**config.mk**
```make
export PLATFORM = asap7
export DESIGN_NAME = life_gen_sequencer
export DESIGN_NICKNAME = d
export VERILOG_FILES = /design/src/rtl/life_gen_sequencer.sv
export SDC_FILE = /design/constraint.sdc
export NUM_CORES = 1
export LEC_CHECK = 0
export ABC_AREA = 1
export BUFFER_PORTS_ARGS = -buffer_cell BUFx2_ASAP7_75t_R
export CELL_PAD_IN_SITES_DETAIL_PLACEMENT = 1
export CELL_PAD_IN_SITES_GLOBAL_PLACEMENT = 1
export CORE_MARGIN = 1
export CORE_UTILIZATION = 47
export CORNER = BC
export DETAILED_ROUTE_END_ITERATION = 6
export PLACE_DENSITY = 0.81
export SLEW_MARGIN = 20
export SYNTH_ARGS = -nofsm -noshare
export SYNTH_HDL_FRONTEND = slang
export SYNTH_SLANG_ARGS = --single-unit
```
**constraint.sdc**
```tcl
# times in ps, capacitances in fF
create_clock -name clk -period 610 [get_ports clk]
set_input_delay 0 -clock clk [delete_from_list [all_inputs] [get_ports clk]]
set_output_delay 0 -clock clk [all_outputs]
set_load 2 [all_outputs]
```
**src/rtl/life_gen_sequencer.sv**
```systemverilog
// ---------------------------------------------------------------------------
// life_gen_sequencer
//
// Owns the 8x8 Game-of-Life grid shown on the LED matrix. On each frame tick
// it walks the 64 cells one per clock through a single shared neighbour-count
// datapath, building the next generation in a separate buffer. The new
// generation is committed only while the LED driver is idle, so the displayed
// grid never changes in the middle of a shift-out.
//
// Cell addressing: bit index = row*8 + col, row = idx[5:3], col = idx[2:0].
//
// Parameters:
//   SEED    grid value after reset
//   WRAP    1 = toroidal edges, 0 = cells outside the 8x8 area are dead
//   DROP_W  width of the saturating dropped-tick counter
//
// Ports:
//   clk           system clock
//   rst_n         asynchronous active-low reset
//   frame_tick    one-cycle pulse requesting the next generation
//   load_valid    request to overwrite the grid with load_grid (IDLE only)
//   load_grid     seed pattern to load
//   load_ready    high while a load would be accepted (state IDLE)
//   display_busy  LED driver is shifting out grid; commit must wait
//   grid          currently displayed generation
//   busy          high while computing or waiting to commit
//   gen_done      one-cycle pulse on the commit edge
//   gen_count     generations since reset/load, wraps at 16 bits
//   stable        last committed generation equalled its predecessor
//   dropped       frame ticks ignored (busy or pre-empted by a load), saturating
// ---------------------------------------------------------------------------
`timescale 1ns/1ps

module life_gen_sequencer #(
   parameter logic [63:0] SEED   = 64'h0000_0000_0000_0E00,
   parameter bit          WRAP   = 1'b1,
   parameter int          DROP_W = 8
) (
   input  logic              clk,
   input  logic              rst_n,
   input  logic              frame_tick,
   input  logic              load_valid,
   input  logic [63:0]       load_grid,
   output logic              load_ready,
   input  logic              display_busy,
   output logic [63:0]       grid,
   output logic              busy,
   output logic              gen_done,
   output logic [15:0]       gen_count,
   output logic              stable,
   output logic [DROP_W-1:0] dropped
);

   typedef enum logic [1:0] {
      ST_IDLE    = 2'd0,
      ST_COMPUTE = 2'd1,
      ST_COMMIT  = 2'd2
   } state_e;

   state_e              state_q,     state_d;
   logic [5:0]          idx_q,       idx_d;
   logic [63:0]         grid_q,      grid_d;
   logic [63:0]         next_q,      next_d;
   logic [15:0]         gen_count_q, gen_count_d;
   logic                stable_q,    stable_d;
   logic [DROP_W-1:0]   dropped_q,   dropped_d;
   logic                gen_done_q,  gen_done_d;
   logic                busy_q,      busy_d;

   logic [3:0]          nbr_cnt;
   logic                next_bit;
   logic                drop_tick;

   // ------------------------------------------------------------------------
   // Shared neighbour-count datapath for the cell selected by idx_q. Counts
   // always come from the committed grid, never from the partially built
   // next buffer, so every cell sees the same previous generation.
   // ------------------------------------------------------------------------
   always_comb begin
      logic [2:0] row;
      logic [2:0] col;
      logic [2:0] nr;
      logic [2:0] nc;
      logic       in_area;

      // NOTE: every variable assigned in a combinational block gets a default
      // at the top; a path that leaves one unassigned would infer a latch.
      nbr_cnt = 4'd0;
      row     = idx_q[5:3];
      col     = idx_q[2:0];
      nr      = 3'd0;
      nc      = 3'd0;
      in_area = 1'b0;

      for (int dr = -1; dr <= 1; dr++) begin
         for (int dc = -1; dc <= 1; dc++) begin
            if (!(dr == 0 && dc == 0)) begin
               // 3-bit addition wraps modulo 8, which is exactly the toroidal
               // neighbour; without WRAP the edge-crossing cases are masked.
               nr = row + 3'(dr);
               nc = col + 3'(dc);
               in_area = WRAP ||
                         (!(dr == -1 && row == 3'd0) && !(dr == 1 && row == 3'd7) &&
                          !(dc == -1 && col == 3'd0) && !(dc == 1 && col == 3'd7));
               if (in_area) begin
                  nbr_cnt = nbr_cnt + 4'(grid_q[{nr, nc}]);
               end
            end
         end
      end

      // B3/S23: birth on exactly 3, survival on 2 or 3.
      next_bit = (nbr_cnt == 4'd3) || (grid_q[idx_q] && nbr_cnt == 4'd2);
   end

   // ------------------------------------------------------------------------
   // Next-state and datapath control.
   // ------------------------------------------------------------------------
   always_comb begin
      state_d     = state_q;
      idx_d       = idx_q;
      grid_d      = grid_q;
      next_d      = next_q;
      gen_count_d = gen_count_q;
      stable_d    = stable_q;
      dropped_d   = dropped_q;
      gen_done_d  = 1'b0;
      drop_tick   = 1'b0;

      case (state_q)
         ST_IDLE: begin
            if (load_valid) begin
               // A load pre-empts a same-cycle tick; that tick counts as dropped.
               grid_d      = load_grid;
               gen_count_d = 16'd0;
               stable_d    = 1'b0;
               drop_tick   = frame_tick;
            end else if (frame_tick) begin
               idx_d   = 6'd0;
               state_d = ST_COMPUTE;
            end
         end

         ST_COMPUTE: begin
            drop_tick      = frame_tick;
            next_d[idx_q]  = next_bit;
            idx_d          = idx_q + 6'd1;
            if (idx_q == 6'd63) begin
               state_d = ST_COMMIT;
            end
         end

         ST_COMMIT: begin
            drop_tick = frame_tick;
            if (!display_busy) begin
               grid_d      = next_q;
               stable_d    = (next_q == grid_q);
               gen_count_d = gen_count_q + 16'd1;
               gen_done_d  = 1'b1;
               state_d     = ST_IDLE;
            end
         end

         default: begin
            state_d = ST_IDLE;
         end
      endcase

      if (drop_tick && (dropped_q != {DROP_W{1'b1}})) begin
         dropped_d = dropped_q + DROP_W'(1);
      end

      // busy is registered alongside the state so it is glitch-free.
      busy_d = (state_d != ST_IDLE);
   end

   // ------------------------------------------------------------------------
   // State registers. Reset aborts any generation in flight and discards the
   // partial next buffer.
   // ------------------------------------------------------------------------
   // NOTE: sequential state uses non-blocking assignments so every flop
   // samples the pre-edge values regardless of statement order.
   always_ff @(posedge clk or negedge rst_n) begin
      if (!rst_n) begin
         state_q     <= ST_IDLE;
         idx_q       <= 6'd0;
         grid_q      <= SEED;
         next_q      <= 64'd0;
         gen_count_q <= 16'd0;
         stable_q    <= 1'b0;
         dropped_q   <= '0;
         gen_done_q  <= 1'b0;
         busy_q      <= 1'b0;
      end else begin
         state_q     <= state_d;
         idx_q       <= idx_d;
         grid_q      <= grid_d;
         next_q      <= next_d;
         gen_count_q <= gen_count_d;
         stable_q    <= stable_d;
         dropped_q   <= dropped_d;
         gen_done_q  <= gen_done_d;
         busy_q      <= busy_d;
      end
   end

   assign load_ready = (state_q == ST_IDLE);
   assign grid       = grid_q;
   assign busy       = busy_q;
   assign gen_done   = gen_done_q;
   assign gen_count  = gen_count_q;
   assign stable     = stable_q;
   assign dropped    = dropped_q;

endmodule

```
==> results.tsv, run 1 <==
stage	metric	value	unit
cts	cts_setup_buffers	0	
critical_path	r2r_start	idx_q[0]	
worst_hold_path	hp-start	load_grid[31]	
sta	finalSetupViolCount	0	
die	pin_count	161	
sta	worst_slew_pin_slew	283	ps
yosys	synth_cell_types	42	
sta	post-route-min-period	582	ps
cts	clkSinkCount	163	
cells_and_area	nFillCells	2747	
cells_and_area	nNetsFinal	1853	
cts	cts_tree	built	
die	rows	70	
global_route	grt_usage	15.3	%
cts	clockBufferDepth	2	
yosys	synthMostInstantiatedCell	AO21x1	
critical_path	worstSetupStartpointType	flop	
die	die-area	449	sq um
sta	slew_viol_final	0	
sta	layout_setup_ws	28.1	ps
critical_path	crit_start	idx_q[0]	
die	die_h	21.2	microns
cells_and_area	num_antenna_cells	0	
placed_design	dp_slack	41.2	ps
cells_and_area	instances_no_fill	1933	
cells_and_area	areaGrowthSynthToFinish	19.3	%
yosys	async_flop_share	100	%
critical_path	crit_arrival	631	ps
cts	clk_latency	66	ps
placed_design	placedCellCount	1753	
die	start_util	47.8	%
cts	cts_max_level	4	
global_route	grt_first_pass_wirelength	8.44	mm
drt	antenna_left	0	
sta	skew	4.46	ps
yosys	synth_ff_type	DFFASRHQNx1	
critical_path	reg2regPathDepth	24	
flow_run	cap_violations	0	
yosys	synth_largest_area_cell	DFFASRHQNx1	
die	fp.dieW	21.2	microns
drt	vias	15332	
cts	clkTransAtPathRegs	13	ps
global_route	globalRoute.totalOverflow	0	
drt	finalWirelength	5.78	mm
yosys	yosys-top-cells-count	AO21x1, INVx1, DFFASRHQNx1	
worst_hold_path	hold_path.class	in -> reg	
sta	hold_viol_final	0	
yosys	syn_inst	1346	
cells_and_area	drive_gt1_share	30.5	%
placed_design	gp_congestion	0.622	
critical_path	worstSetupEndpointType	flop	
drt	dr.pass1.iters	4	
placed_design	hpwlAfterDp	4.10	mm
critical_path	path_class	reg -> reg	
yosys	syn_area_per_cell	0.129	sq um
sta	rsz0062_at_grt	no	
placed_design	portBuffers	160	
global_route	grt_max_degree	104	
outcome	status	complete, no violations	
drt	vias_per_cell	7.93	
yosys	yosysWarnings	1	
critical_path	worst_ep_required_time	659	ps
yosys	synth-seq-cells	163	
yosys	netlist_area	173	sq um
sta	fin_setup_tns	0	ps
die	core	362	sq um
cts	cts_root_buf	BUFx4	
worst_hold_path	whs_path_depth	6	
yosys	yosysSeqAreaShare	35.7	%
yosys	synth_area_leaders	DFFASRHQNx1, AO21x1, NOR2x1	
yosys	yosys.area.top_type_share	35.7	%
sta	period_share	95.4	%
drt	drcViolationCount	0	
drt	avgRoutedWirePerCell	2.99	microns
drt	drtIter0Drc	386	
sta	fmax	1720	MHz
sta	relSlewSlack	11.6	%
critical_path	critPathMaxFanout	29	
global_route	grt_pass1_vias	13886	
cts	cts_buffers	17	
[cell families (layout without fill, tap and decap cells)]
logic type      Yosys count  in the layout  share of synthesized area, %
flops                   163            163                          35.7
fa+ha+maj                 4              4                         0.471
buf+inv                 265            550                          9.27
simple gates            363            363                          18.9
other cells               1            163                        0.0252
xor+xnor                 28             28                          2.59
compound gates          522            522                          33.1
[final cells by class]
| class | count | area, sq um | share of cell area [%] |
|---|---|---|---|
| inverters | 186 | 8.34 | 4.03 |
| repair buffers | 332 | 25.1 | 12.1 |
| tie cells | 163 | 7.13 | 3.45 |
| multi-input cells | 917 | 95.4 | 46.1 |
| clock buffers | 21 | 4.02 | 1.95 |
| flip-flops and latches | 163 | 61.8 | 29.9 |
| clock inverters | 11 | 0.933 | 0.451 |
| well taps | 140 | 4.08 | 1.97 |
[final timing paths]
path / end / slack (ps)
min in group asynchronous: gen_count[15] / 5
min: grid[31] / 3
max reg2reg: next_q[61] / 28
max in group asynchronous: grid[9] / 488
max: next_q[61] / 28
min reg2reg: dropped[5] / 41
[cell usage in the layout (no fill, tap or decap), drive strengths merged, types with 2 or more instances in the layout]
cell type,instances
AND2,65
AND3,48
AND4,4
AND5,6
AO21,186
AO22,46
AO221,9
AO32,9
AOI21,98
AOI22,15
AOI221,6
BUF,353
DFFASRHQN,163
FA,4
INV,197
NAND2,79
NAND3,3
NOR2,145
OA21,12
OA211,66
OA22,2
OAI21,70
OAI22,2
OR3,2
OR4,8
TIEHI,163
XNOR2,7
XOR2,21
[registers in the layout (all words and copies together), names as in the netlist]
| register | cells |
|---|---|
| grid | 64 |
| gen_done | 1 |
| dropped | 8 |
| state_q | 2 |
| next_q | 64 |
| busy | 1 |
| gen_count | 16 |
| stable | 1 |
| idx_q | 6 |
[metrics by stage]
step                      hold WS (ps)  instance area, sq um  util, %
after CTS                        0.314                   206     57.0
after detailed placement          19.9                   191     52.7
after global placement            19.0                   191     52.7
final                             3.26                   207     57.1
after floorplan                  -25.8                   180        -
after global routing             0.910                   207     57.1
[critical path, cell delays in order, from the launching register on]
cell	delay, ps
DFFASRHQNx1	42
BUFx3	27
BUFx3	40
NAND2x1	28
OAI21x1	14
AO21x1	18
AO21x1	17
NAND2x1	15
NOR2x1	9
AO21x1	23
NOR2x1	10
OAI21x1	9
NAND2x1	15
FAx1	40
INVx1	13
FAx1	36
INVx1	14
FAx1	32
INVx1	16
OAI21x1	16
AND2x4	19
NOR2x2	8
NAND2x2	23
BUFx6f	31
AOI21x1	12
[repair_timing]
item                                   CTS  global route
hold buffers                           146             1
gates resized for setup                  0             0
endpoints found under the hold margin  154            32
[routing by layer]
metal	wire length [microns]	vias up	share of wire [%]	track usage (%)
M1	-	5281	-	-
M2	1930	8575	33	35.4
M3	2890	1329	50	31.6
M4	803	147	14	4.32
M5	160	0	2.8	3.39
M6	0	0	0	0
M7	0	-	0	0
Power of run 1 is not shown: default switching activity piles up to over one toggle a cycle in this logic, so the estimate is an artifact.
==> run 2: changes to the inputs <==
- ABC_AREA: 1 -> not set
- CORE_UTILIZATION: 47 -> 48
- PLACE_DENSITY: 0.81 -> 0.82
==> results.tsv, run 2 <==
stage	metric	value	unit	change
outcome	status	complete, no violations		
cells_and_area	final_util	59.6	%	+2.5 points
drt	drtIter0Drc	513		+33%
critical_path	worst_ep_required_time	660	ps	about the same
sta	period_share	98.5	%	+3.1 points
cells_and_area	num_antenna_cells	0		unchanged
cells_and_area	nFillCells	2844		+3.5%
sta	post-route-min-period	601	ps	+18.8 ps
critical_path	crit_arrival	651	ps	+20 ps
drt	antenna_left	0		unchanged
critical_path	slowest_stage	DFFASRHQNx1		
sta	worst_slew_pin_slew	220	ps	-62.5 ps
critical_path	cp_cell_sequence	BUFx6f, INVx3, BUFx3, AO21x1, AO221x1, NOR3x1, AOI21x1, NOR2x1, AO21x1, AO21x1, FAx1, INVx1, FAx1, INVx1, FAx1, FAx1, BUFx3, AND3x1, AND4x1, AO21x2, BUFx6f, OA31x2		
die	die_h	21.6	microns	+2.1%
die	core	381	sq um	+5.2%
yosys	async_flop_share	100	%	unchanged
cells_and_area	area.sequential	61.8	sq um	unchanged
drt	dr.pass1.iters	4		unchanged
cts	cts_root_buf	BUFx4		
cts	cts_buffers	17		unchanged
critical_path	critPathMaxFanout	35		+21%
yosys	syn_area_per_cell	0.137	sq um	+6.6%
critical_path	cp_top_family	compound AO/OA/AOI/OAI gates		
drt	drcViolationCount	0		unchanged
critical_path	reg2reg_slack	9	ps	-19 ps
die	start_util	48.6	%	+0.78 points
critical_path	worst-path-buf-inv	7		+1
placed_design	gp_congestion	0.658		+5.8%
cts	clkTransAtPathRegs	17	ps	+4 ps
drt	vias	17279		+13%
sta	hold_viol_final	0		unchanged
yosys	netlist_area	185	sq um	+6.9%
sta	rsz0062_at_grt	no		
cts	clockBufferDepth	2		unchanged
die	fp.dieW	21.6	microns	+2.1%
yosys	synth_largest_area_cell	DFFASRHQNx1		
global_route	grt_pass1_vias	15658		+13%
die	die-area	468	sq um	+4.2%
die	rows	72		+2.9%
sta	finalSetupViolCount	0		unchanged
worst_hold_path	hold_path.class	in -> reg		
drt	avgRoutedWirePerCell	3.36	microns	+12%
global_route	grt_max_degree	81		-22%
sta	skew	5.78	ps	+1.32 ps
flow_run	cap_violations	0		unchanged
global_route	grt_usage	17.4	%	+2.1 points
critical_path	critPathMaxStageDelay	51	ps	+8 ps
cells_and_area	drive_gt1_share	44.0	%	+14 points
cts	cts_tree	built		
cts	clkSinkCount	163		unchanged
drt	finalWirelength	6.85	mm	+19%
drt	vias_per_cell	8.46		+6.7%
cells_and_area	final_cell_mix	BUFx2, NAND2x1, DFFASRHQNx1, TIEHIx1, INVx1		
global_route	globalRoute.totalOverflow	0		unchanged
yosys	synthMostInstantiatedCell	NAND2x1		
placed_design	portBuffers	160		unchanged
yosys	synth_ff_type	DFFASRHQNx1		
yosys	syn_inst	1350		+0.30%
yosys	synth_cell_types	43		+2.4%
yosys	synth-seq-cells	163		unchanged
cells_and_area	final_common_cell	BUFx2		
yosys	synth_area_leaders	DFFASRHQNx1, NAND2x1, OA31x2		
sta	fmax	1660	MHz	-3.1%
yosys	yosysSeqAreaShare	33.4	%	-2.3 points
critical_path	path_class	reg -> reg		
cells_and_area	nNetsFinal	1960		+5.8%
cts	cts_max_level	4		unchanged
global_route	grt_first_pass_wirelength	9.72	mm	+15%
die	pin_count	161		unchanged
yosys	yosys.area.top_type_share	33.4	%	-2.3 points
cells_and_area	areaGrowthSynthToFinish	22.6	%	
critical_path	worstSetupEndpointType	flop		
yosys	yosysWarnings	1		unchanged
cts	clk_latency	67	ps	about the same
sta	relSlewSlack	31.1	%	+20 points
critical_path	cpMostUsedCell	FAx1		
cells_and_area	multiInputGateArea	107	sq um	+12%
placed_design	hpwlAfterDp	4.54	mm	+11%
critical_path	worstSetupStartpointType	flop		
sta	fin_setup_tns	0	ps	unchanged
sta	slew_viol_final	0		unchanged
yosys	yosys-top-cells-count	NAND2x1, DFFASRHQNx1, INVx1		
## run 2: changes by cell type in the layout (fill, tap and decap cells not counted), sizes merged, moves of 62 or more
cell	before	now
BUF	353	484
NOR2	145	23
AO21	186	78
NAND2	79	180
OA31	1	64
OR3	2	64
## run 2: tightest hold or removal path, cell delays in order
cell and delay, ps:
BUFx2 11, BUFx2 12, BUFx2 12, NAND2x1 7
BUFx2 12, OA211x2 19, AOI21x1 6
## run 2: repair_timing
action,4_1_cts,5_1_grt
setup buffers,0,1
hold endpoints to repair,174,10
resized for setup,0,1
endpoints found under the setup margin,0,42
hold buffers,256,4
## run 2: per-stage QoR
stage               area, sq um  setup slack (ps)  cells  hold WS, ps
finish                      227              9.23   2042        0.311
global route                227             0.639   2042        0.375
CTS                         226              18.3   2034       0.0723
detailed placement          202              22.0   1748         22.3
global placement            202              28.3   1748         22.7
floorplan                   192              30.8   1512        -25.8
## run 2: logic make-up after synthesis
family / share of synthesized area (%)
other cells: 0.0236
xor+xnor: 3.29
simple gates: 21.9
flops: 33.4
fa+ha+maj: 0.441
compound gates: 32.2
buf+inv: 8.76
## run 2: layer usage
metal | up-vias | GRT usage, % | wire [microns]
M2 | 9399 | 36.7 | 2030
M6 | 9 | 0.0543 | 12
M5 | 22 | 5.52 | 353
M3 | 1840 | 37.1 | 3430
M4 | 339 | 5.45 | 1000
M7 | - | 0.134 | 13
M1 | 5670 | - | -
## run 2: cell type report
class                           count  share of cell area (%)
Multi-Input combinational cell    942                    47.2
Sequential cell                   163                    27.2
Timing Repair Buffer              460                    15.5
Tie cell                          163                    3.14
Inverter                          140                    2.72
Clock buffer                       24                    2.08
Tap cell                          144                    1.85
Clock inverter                      6                   0.218
## run 2: worst paths after layout
path / start / to / depth (start not counted)
worst max-delay path: idx_q[1] / next_q[4] / 22
worst min-delay path: load_grid[37] / grid[37] / 7
worst max register to register: idx_q[1] / next_q[4] / 22
worst min register to register: grid[33] / grid[33] / 1
max in group asynchronous: rst_n / grid[7] / 10
min in group asynchronous: rst_n / dropped[5] / 7
Power of run 2 is left out for the same reason.
==> run 3: changes to the inputs <==
- RECOVER_POWER: not set -> 50
==> results.tsv, run 3 (synthesized netlist as in run 2, its figures left out) <==
stage	metric	value	unit	change
cts	clkSinkCount	163		unchanged
global_route	grt_max_degree	81		unchanged
critical_path	worstSetupStartpointType	flop		
cts	cts_buffers	17		unchanged
cells_and_area	nNetsFinal	1960		unchanged
critical_path	path_class	reg -> reg		
critical_path	reg2regPathDepth	22		unchanged
cts	clk_latency	67	ps	about the same
global_route	grt_usage	17.4	%	unchanged
sta	skew	5.60	ps	-0.182 ps
sta	fmax	1670	MHz	+0.20%
drt	finalWirelength	6.85	mm	-0.10%
sta	hold_viol_final	0		unchanged
global_route	grt_first_pass_wirelength	9.72	mm	unchanged
cells_and_area	final_cell_mix	BUFx2, NAND2x1, DFFASRHQNx1, TIEHIx1, INVx1		
critical_path	crit_start	idx_q[1]		
sta	worst_slew_pin_slew	270	ps	+50.1 ps
critical_path	r2r_start	idx_q[1]		
drt	vias_per_cell	8.45		about the same
cells_and_area	drive_gt1_share	44.0	%	unchanged
flow_run	cap_violations	0		unchanged
drt	vias	17262		-0.098%
die	die-area	468	sq um	unchanged
critical_path	worst_ep_required_time	660	ps	about the same
cells_and_area	num_antenna_cells	0		unchanged
drt	drtIter0Drc	481		-6.2%
placed_design	hpwlAfterDp	4.54	mm	unchanged
placed_design	portBuffers	160		unchanged
cells_and_area	final_area	226	sq um	-0.31%
cts	cts_max_level	4		unchanged
critical_path	setup.worst_path.end	next_q[62]		
cts	clkTransAtPathRegs	15	ps	-2 ps
drt	drcViolationCount	0		unchanged
sta	post-route-min-period	600	ps	-1.21 ps
drt	dr.pass1.iters	4		unchanged
critical_path	reg2reg_slack	10	ps	about the same
die	pin_count	161		unchanged
cells_and_area	final_util	59.4	%	-0.19 points
global_route	globalRoute.totalOverflow	0		unchanged
cts	clockBufferDepth	2		unchanged
global_route	grt_pass1_vias	15658		unchanged
die	start_util	48.6	%	unchanged
die	die_h	21.6	microns	unchanged
outcome	status	complete, no violations		
cts	cts_root_buf	BUFx4		
die	fp.dieW	21.6	microns	unchanged
sta	period_share	98.3	%	-0.20 points
sta	rsz0062_at_grt	no		
sta	fin_setup_tns	0	ps	unchanged
cells_and_area	areaGrowthSynthToFinish	22.2	%	
critical_path	crit_arrival	650	ps	about the same
sta	slew_viol_final	0		unchanged
placed_design	gp_congestion	0.658		unchanged
sta	finalSetupViolCount	0		unchanged
worst_hold_path	hold_path.class	in -> reg		
sta	relSlewSlack	15.5	%	-16 points
die	rows	72		unchanged
placed_design	dp_slack	22.0	ps	unchanged
critical_path	critPathMaxFanout	35		unchanged
placed_design	placed_area	202	sq um	unchanged
drt	antenna_left	0		unchanged
critical_path	worstSetupEndpointType	flop		
die	core	381	sq um	unchanged
cts	cts_tree	built		
drt	avgRoutedWirePerCell	3.35	microns	-0.10%
cells_and_area	final_common_cell	BUFx2		
sta	layout_setup_ws	10.4	ps	+1.21 ps
critical_path	r2r-end	next_q[62]		
run 3: layout make-up:
class | instances | area, sq um
fillers | 2848 | 155
multi-input cells | 942 | 107
flip-flops and latches | 163 | 61.8
repair buffers | 460 | 34.5
tie cells | 163 | 7.13
inverters | 140 | 6.17
clock buffers | 24 | 4.72
well taps | 144 | 4.20
clock inverters | 6 | 0.496
run 3: worst min-delay path by stage:
stage	start	end	slack (ps)	cells after the start
5_1_grt	load_grid[14]	grid[14]	0.4	7
6_report	load_grid[25]	grid[25]	0.7	7
4_1_cts	load_grid[53]	grid[53]	0.07	7
2_1_floorplan	rst_n	grid[10]	-26	0
3_5_place_dp	display_busy	state_q[1]	22	2
3_3_place_gp	display_busy	state_q[1]	23	2
run 3: critical path, cell delays in order (launching register included):
cell	delay [ps]
DFFASRHQNx1	51
BUFx6f	25
INVx3	26
BUFx3	26
AO21x1	19
AO221x1	26
NOR3x1	15
AOI21x1	17
NOR2x1	9
AO21x1	18
AO21x1	19
FAx1	39
INVx1	14
FAx1	35
INVx1	13
FAx1	22
FAx1	33
BUFx3	19
AND3x1	20
AND4x1	23
AO21x2	17
BUFx6f	23
OA31x2	37
run 3: timing repair:
action | 4_1_cts | 5_1_grt
setup buffers | 0 | 1
endpoints found under the hold margin | 174 | 10
hold buffers | 256 | 4
setup endpoints to repair | 0 | 42
gates resized for setup | 0 | 1
run 3: per-stage QoR:
step	std cells	hold slack [ps]
after floorplan	1512	-25.8
after global placement	1748	22.7
after detailed placement	1748	22.3
after CTS	2034	0.0723
after global routing	2042	0.375
final	2042	0.747
run 3: metal layers:
metal	vias to the layer above	part of all wire, %	wire, microns	track usage (%)
M1	5670	-	-	-
M2	9408	30	2040	36.7
M3	1871	50	3440	37.1
M4	291	15	997	5.45
M5	12	4.9	335	5.52
M6	10	0.16	11	0.0543
M7	-	0.22	15	0.134
Power of run 3 is left out for the same reason.
